==> config.mk <==
export PLATFORM = ihp-sg13g2
export DESIGN_NAME = sample_store
export DESIGN_NICKNAME = d
export VERILOG_FILES = /design/src/rtl/sample_store_pkg.sv /design/src/rtl/sample_store_ram.sv /design/src/rtl/sample_store.sv
export SDC_FILE = /design/constraint.sdc
export NUM_CORES = 2
export LEC_CHECK = 0
export BUFFER_PORTS_ARGS = -buffer_cell sg13g2_buf_2
export CAP_MARGIN = 20
export CORE_MARGIN = 20
export CORE_UTILIZATION = 40
export DETAILED_ROUTE_END_ITERATION = 6
export GPL_TIMING_DRIVEN = 0
export MAX_ROUTING_LAYER = Metal4
export PLACE_DENSITY = 0.63
export RECOVER_POWER = 100
export SLEW_MARGIN = 20
export SYNTH_ARGS = -nofsm -noshare
export SYNTH_HDL_FRONTEND = slang
export SYNTH_SLANG_ARGS = --single-unit
==> constraint.sdc <==
create_clock -name Clk -period 4.3 [get_ports Clk]
set_clock_uncertainty 0.2 [all_clocks]
set_input_delay 1.29 -clock Clk [delete_from_list [all_inputs] [get_ports Clk]]
set_output_delay 1.29 -clock Clk [all_outputs]
set_load 0.1 [all_outputs]
==> src/rtl/sample_store_pkg.sv <==
// Shared definitions for the sample store: window state encoding and default geometry.
package sample_store_pkg;

    typedef enum logic [1:0] {
        ST_EMPTY   = 2'd0,
        ST_FILLING = 2'd1,
        ST_FULL    = 2'd2
    } store_state_t;

    localparam int DEFAULT_DEPTH = 64;
    localparam int DEFAULT_DW    = 32;

endpackage

==> src/rtl/sample_store_ram.sv <==
// DEPTH x DW storage: one synchronous write port, one asynchronous read port.
module sample_ram #(
    parameter int DEPTH = sample_store_pkg::DEFAULT_DEPTH,
    parameter int DW    = sample_store_pkg::DEFAULT_DW,
    parameter int AW    = $clog2(DEPTH)
) (
    input  logic          Clk,
    input  logic          we,
    input  logic [AW-1:0] waddr,
    input  logic [DW-1:0] wdata,
    input  logic [AW-1:0] raddr,
    output logic [DW-1:0] rdata
);

    logic [DW-1:0] mem [DEPTH];

    always_ff @(posedge Clk) begin
        if (we) begin
            mem[waddr] <= wdata;
        end
    end

    // Zero-latency lookup so the regression block sees data in the cycle it asks.
    assign rdata = mem[raddr];

endmodule

==> src/rtl/sample_store.sv <==
// Circular sample window addressed by absolute sample number, with freeze protection
// of the stored window while a fit is running.
module sample_store
    import sample_store_pkg::*;
#(
    parameter int DEPTH = DEFAULT_DEPTH,
    parameter int DW    = DEFAULT_DW
) (
    input  logic          Clk,
    input  logic          Rst,
    input  logic          in_valid,
    input  logic [DW-1:0] in_data,
    output logic          in_ready,
    input  logic          freeze,
    input  logic [31:0]   index,
    output logic [DW-1:0] value,
    output logic          hit,
    output logic [31:0]   count,
    output logic [31:0]   oldest,
    output logic [15:0]   drop_cnt
);

    localparam int          AW        = $clog2(DEPTH);
    localparam logic [31:0] DEPTH_W   = 32'(DEPTH);
    localparam logic [31:0] COUNT_MAX = 32'hFFFF_FFFF;

    store_state_t  state_reg, state_next;
    logic [31:0]   count_reg, count_next;
    logic [15:0]   drop_reg, drop_next;
    logic          accept;
    logic [DW-1:0] rd_data;

    // Only a write into a full window overwrites history, so only that is blocked.
    assign in_ready = !(freeze && (state_reg == ST_FULL)) && (count_reg != COUNT_MAX);
    assign accept   = in_valid && in_ready;

    always_ff @(posedge Clk) begin
        if (Rst) begin
            state_reg <= ST_EMPTY;
            count_reg <= '0;
            drop_reg  <= '0;
        end else begin
            state_reg <= state_next;
            count_reg <= count_next;
            drop_reg  <= drop_next;
        end
    end

    always_comb begin
        state_next = state_reg;
        count_next = count_reg;
        drop_next  = drop_reg;
        if (accept) begin
            count_next = count_reg + 32'd1;
        end
        if (in_valid && !in_ready && (drop_reg != 16'hFFFF)) begin
            drop_next = drop_reg + 16'd1;
        end
        case (state_reg)
            ST_EMPTY: begin
                if (accept) begin
                    state_next = (DEPTH_W == 32'd1) ? ST_FULL : ST_FILLING;
                end
            end
            ST_FILLING: begin
                if (accept && (count_reg == DEPTH_W - 32'd1)) begin
                    state_next = ST_FULL;
                end
            end
            ST_FULL: begin
                state_next = ST_FULL;
            end
            default: begin
                state_next = ST_EMPTY;
            end
        endcase
    end

    // Reset wins over a simultaneous write so the discarded sample never lands.
    sample_ram #(
        .DEPTH (DEPTH),
        .DW    (DW),
        .AW    (AW)
    ) u_ram (
        .Clk   (Clk),
        .we    (accept && !Rst),
        .waddr (count_reg[AW-1:0]),
        .wdata (in_data),
        .raddr (index[AW-1:0]),
        .rdata (rd_data)
    );

    assign oldest   = (count_reg < DEPTH_W) ? 32'd0 : (count_reg - DEPTH_W);
    assign hit      = (index >= oldest) && (index < count_reg);
    assign value    = hit ? rd_data : '0;
    assign count    = count_reg;
    assign drop_cnt = drop_reg;

endmodule
# Word-level counts from Yosys, hierarchy flattened
# Memories as Yosys holds them, arrays and structs flattened.
# Cells that the tools add are included.
# W data, S select, Z words.
# totals
elab_cells	37
out_inout_bits	114
rom_bits	0
ff_bits	50
n_memories	1
ram_bits	2048
inputBits	68
latchBits	0
# classes
n_shift	0
n_bitwise	0
multipliers	0
eq_ne	7
mux	7
n_addsub	3
div	0
n_reduce_logical	13
magnitude_cmp	3
# memory_table
name	words	word_bits	rd	rd_clocked_by_memory_dff	wr	line	text
u_ram.mem	64	32	1	0	1	sample_store_ram.sv:15	logic [DW-1:0] mem [DEPTH];
# op_table
operator	count
$mux W32	2
$add A32 B1 Y32 const B	1
$eq A32 B6 Y1 const B	1
$ge A32 B32 Y1	1
$lt A32 B32 Y1	1
$lt A32 B7 Y1 const B	1
$ne A32 B32 Y1 const B	1
$sub A32 B7 Y32 const B	1
$add A16 B1 Y16 const B	1
$ne A16 B16 Y1 const B	1
$logic_and A1 B1 Y1	8
$pmux W2 S3	1
$mux W2	2
$ne A2 B2 Y1 const B	2
$logic_not A1 Y1	3
$eq A2 B1 Y1 const B	1
$eq A2 B2 Y1 const B	1
$logic_not A2 Y1	1
$mux W1	2
$reduce_and A2 Y1	1

# Longest topological paths before layout
# depth
depth_word	8
depth_mapped	17
mapped_depth_nobuf	10

# Hierarchy
# Synthesis repeated with hierarchy kept, for this count alone.
# unflattened
hier_cells	6679
hier_area_um2	184049.9
# modules_own_cells
module	cells_per_inst	seq_area_each_um2	instances	area_per_inst_um2
sample_ram	5869	100329.1	1	174170.9
sample_store	810	2449.4	1	9879.0

# Least setup slack after synthesis
# OpenSTA, ideal clock, no wires.
# synth_timing
path_kind	register to output
from	reg count_reg[10], in the netlist count[10]
to	out value[11]
path_stages_with_launch	17
path_slack_ns	-0.881
arrival_ns	3.691
path_cell_list	dfrbpq_1 > buf_16 > nor4_2 > buf_8 > nand3_1 > buf_4 > or3_1 > buf_2 > a21oi_1 > nand2b_1 > and3_2 > nand3_1 > a221oi_1 > o21ai_1 > buf_8 > buf_16 > a221oi_1
# synth_via
elab_chain_cells	5
word_cells_on_any_way	7
# synth_rtl
item	line	text
from (decl)	sample_store.sv:28	logic [31:0] count_reg, count_next;
from (signal assigned)	sample_store.sv:44	count_reg <= count_next;
$sub A32 B7 Y32 or $lt A32 B7 Y1 (tied branches)	sample_store.sv:93	assign oldest = (count_reg < DEPTH_W) ? 32'd0 : (count_reg - DEPTH_W);
$mux W32 (*)	sample_store.sv:93	
net oldest[20]	sample_store.sv:19	output logic [31:0] oldest,
$ge A32 B32 Y1 (*)	sample_store.sv:94	assign hit = (index >= oldest) && (index < count_reg);
$logic_and A1 B1 Y1 (*)	sample_store.sv:94	
$mux W32 (*)	sample_store.sv:95	assign value = hit ? rd_data : '0;
to (decl)	sample_store.sv:16	output logic [DW-1:0] value,
# Mark *: on every way through the listed nets, which the timed path passes. The rest lies on a longest branch.

# Final worst setup path
# layout_timing
from	in index[2]
to	out value[4]
# layout_via
elab_chain_cells	3
word_cells_on_any_way	5
# layout_rtl
item	line	text
from (decl)	sample_store.sv:15	input logic [31:0] index,
$ge A32 B32 Y1 or $lt A32 B32 Y1 (tied branches)	sample_store.sv:94	
$logic_and A1 B1 Y1	sample_store.sv:94	
$mux W32 (*)	sample_store.sv:95	
# Every way passes the cells marked *; elsewhere a longest branch is shown, timed or not.

==> metrics <==
max reg flops=2048; share of layout cells above drive strength 1=6.93%; Max Cap Violations=0; CTS root buf=buf_16; #FFs+latches synth=2098; post-route minimum period=5730 ps; hpwl dp=419 mm; Seq/Total Area, Yosys=57.2%; Final Hold Violating Endpoints=0; routed wire length=522 mm; CP required=2810 ps; r2r endpoint=u_ram.mem[31][4]; wire per inst=54.0 µm; Avg Inst Size Synth=28.0 µm²; Clock transition at path regs=30 ps; Nets=9712; sequential fraction of design power=56.1%; sw power=7.99 mW; combinational power share=5.4%; Metal2 wire length=262 mm; Reg-to-Reg Start=count[1]; Cells after Synth=6423; Critical Path Sink=value[4]; cts hold-fix bufs=0; path depth of the worst reg2reg path=17; synth warn=1; Site Rows=176; Core ar.=0.445 mm²; worst min path class=reg2reg; clk buf depth=4; vias=64300; max frequency=174 MHz; setup tns final=-33770 ps; status=finished, violations left; CTS Buf Count=344; RD Place Congestion=0.634; CP arrival=4240 ps; Final Slew Violations=0; final setup fails=33; actual slew at the worst max-slew pin=878 ps; Post-Syn Area=0.180 mm²; Max VDD drop=4.08 mV; post-route ant nets=0; die area=0.504 mm²; Hold WS=66.4 ps; count of input and output buffers=121; max_slew headroom=65.0%; fillers=23400; n_taps=0; Initial DRC Count=4485; vias in the first global route=67000; setup slack, reg-to-reg=380 ps; max-fanout violation count=1; CP Capture Type=output pin; crit-path max FO=8; Metal3 wire len=243 mm; Clock Latency Late Sink=460 ps; TritonCTS clock tree=built; Pint=40.7 mW; Die X=710 µm; Metal4 Wirelength=17.1 mm; switching share of power=16.4%; Worst Setup Start Kind=input pin; I/O pin cnt=182; DRC viols=0; power per cell area=223 mW/mm²; failing checks=fanout limit, setup timing; largest net degree at the start of global routing=17; Tot GR Track Use=17.8%; Final WS setup=-1430 ps; H-tree levels=6; first-pass GRT wire length=695 mm; DIE HEIGHT=710 µm; Setup CP Type=in2out; leakage=15700 nW; clock sinks=2098; synth-to-layout area growth=21.8%; RSZ-0062 raised after global routing=true; initial core utilization=40.3%; grt ovf=0; clock network fraction of design power=38.5%; final worst path period share=133%; synth unique cells=38; CP startpoint=index[2]; initial antenna violation count=10; TritonRoute pass-1 iters=5; vias per cell=6.65
final cells by class:
type	count	area, µm²	area share [%]
Multi-Input combinational cell	3450	69900	31.9
Timing Repair Buffer	784	7250	3.32
Sequential cell	2098	103000	47.0
Buffer	808	6590	3.01
Clock buffer	366	16600	7.59
Tie cell	2098	15200	6.96
Inverter	60	328	0.150
Antenna cell	1	5.44	0.00249
Clock inverter	1	5.44	0.00249
power by group through the flow:
stage	Combinational (mW)	Sequential, mW	Clock [mW]
6_report	2.61	27.4	18.8
4_1_cts	2.55	27.4	18.7
3_3_place_gp	2.34	27.5	0
2_1_floorplan	1.65	27.5	0
3_5_place_dp	2.54	27.6	0
5_1_grt	2.76	27.4	19.4
worst max-delay path, stage by stage:
cell,delay [ps]
buf_16,60
buf_16,70
buf_1,120
buf_1,340
buf_1,650
mux4_1,340
mux4_1,170
nor2b_1,100
a21oi_1,90
a221oi_1,720
buf_8,280
cells by family after synthesis:
group	count (synthesis)	share of synthesized area (%)
muxes	2724	34.9
AOI/OAI and AO/OA	171	0.999
other	1	0.00404
buffers and inverters	874	3.96
xor gates and xnor gates	71	0.574
DFF	2098	57.2
and+or+nand+nor	484	2.36
what timing repair did:
action | in CTS | in global routing
pin swaps | 29 | 31
gates resized for setup | 265 | 43
setup buffers | 33 | 30
setup endpoints to repair | 48 | 42
cell usage in the layout (no fill, tap or decap), types with 2 or more instances in the layout:
cell type / count
a21o_1: 5
a21oi_1: 37
a21oi_2: 25
a221oi_1: 38
a22oi_1: 7
and2_1: 21
and3_1: 9
and4_1: 5
buf_1: 1344
buf_16: 384
buf_2: 115
buf_4: 54
buf_8: 61
dfrbpq_1: 2093
dfrbpq_2: 5
inv_1: 60
mux2_1: 2065
mux4_1: 659
nand2_1: 48
nand2b_1: 35
nand2b_2: 3
nand3_1: 35
nand3b_1: 8
nand4_1: 17
nor2_1: 183
nor2_2: 6
nor2b_1: 36
nor2b_2: 3
nor3_1: 23
nor3_2: 2
nor4_1: 12
nor4_2: 8
o21ai_1: 59
or2_1: 16
or3_1: 7
or4_1: 4
tiehi: 2098
xnor2_1: 52
xor2_1: 19
metal layers:
metal / GRT usage (%) / vias to the layer above / part of all wire [%]
Metal4: 0.324 / 0 / 3.3
Metal2: 30.3 / 32300 / 50
Metal1: - / 30400 / -
Metal5: - / - / 0
Metal3: 21.8 / 1640 / 47
cell usage after synthesis:
cell      number  area (µm²)
and2_1        22         200
inv_2          1        7.26
buf_2        128        1160
buf_4         51         740
nand2_1       49         356
buf_1        622        4510
nor4_1        15         163
inv_1         59         321
xnor2_1       52         755
a21oi_2        1        14.5
nand3_1       35         318
or4_1          4        58.1
and3_2         1        12.7
and3_1         9         114
dfrbpq_1    2098      103000
nand4_1       17         185
mux2_1      2065       37500
nor3_2         1        16.3
buf_16         3         136
nor2b_1       37         336
a221oi_1      38         552
mux4_1       659       25100
a21oi_1       61         553
or3_1          7        88.9
buf_8         10         236
nand3b_1       8         102
a22oi_1        7        75.9
nor2b_2        2        25.4
and4_1         5        72.6
nand2b_1      38         345
nor2_1       189        1370
nor4_2         5         109
tiehi          1        7.26
a21o_1         5        63.5
or2_1         16         145
o21ai_1       59         535
xor2_1        19         276
nor3_1        24         218
metrics by stage:
step           area, µm²  total power, mW  cells  utilization (%)  setup WS [ps]
2_1_floorplan     195000             29.2   8520                -           -753
3_3_place_gp      196000             29.9   8641             44.0          -2520
3_5_place_dp      200000             30.1   9247             45.0          -3000
4_1_cts           219000             48.6   9645             49.1          -1310
5_1_grt           219000             49.5   9665             49.1          -1470
6_report          219000             48.7   9666             49.1          -1430
worst min-delay path by stage:
stage          cells past startpoint    startpoint      endpoint
4_1_cts                            1  state_reg[1]  state_reg[0]
6_report                           1  state_reg[1]  state_reg[0]
5_1_grt                            1  state_reg[1]  state_reg[0]
3_5_place_dp                       1  state_reg[1]  state_reg[0]
2_1_floorplan                      1  state_reg[1]  state_reg[0]
3_3_place_gp                       1  state_reg[1]  state_reg[0]
No activity file was read; power rests on OpenSTA's default activity.
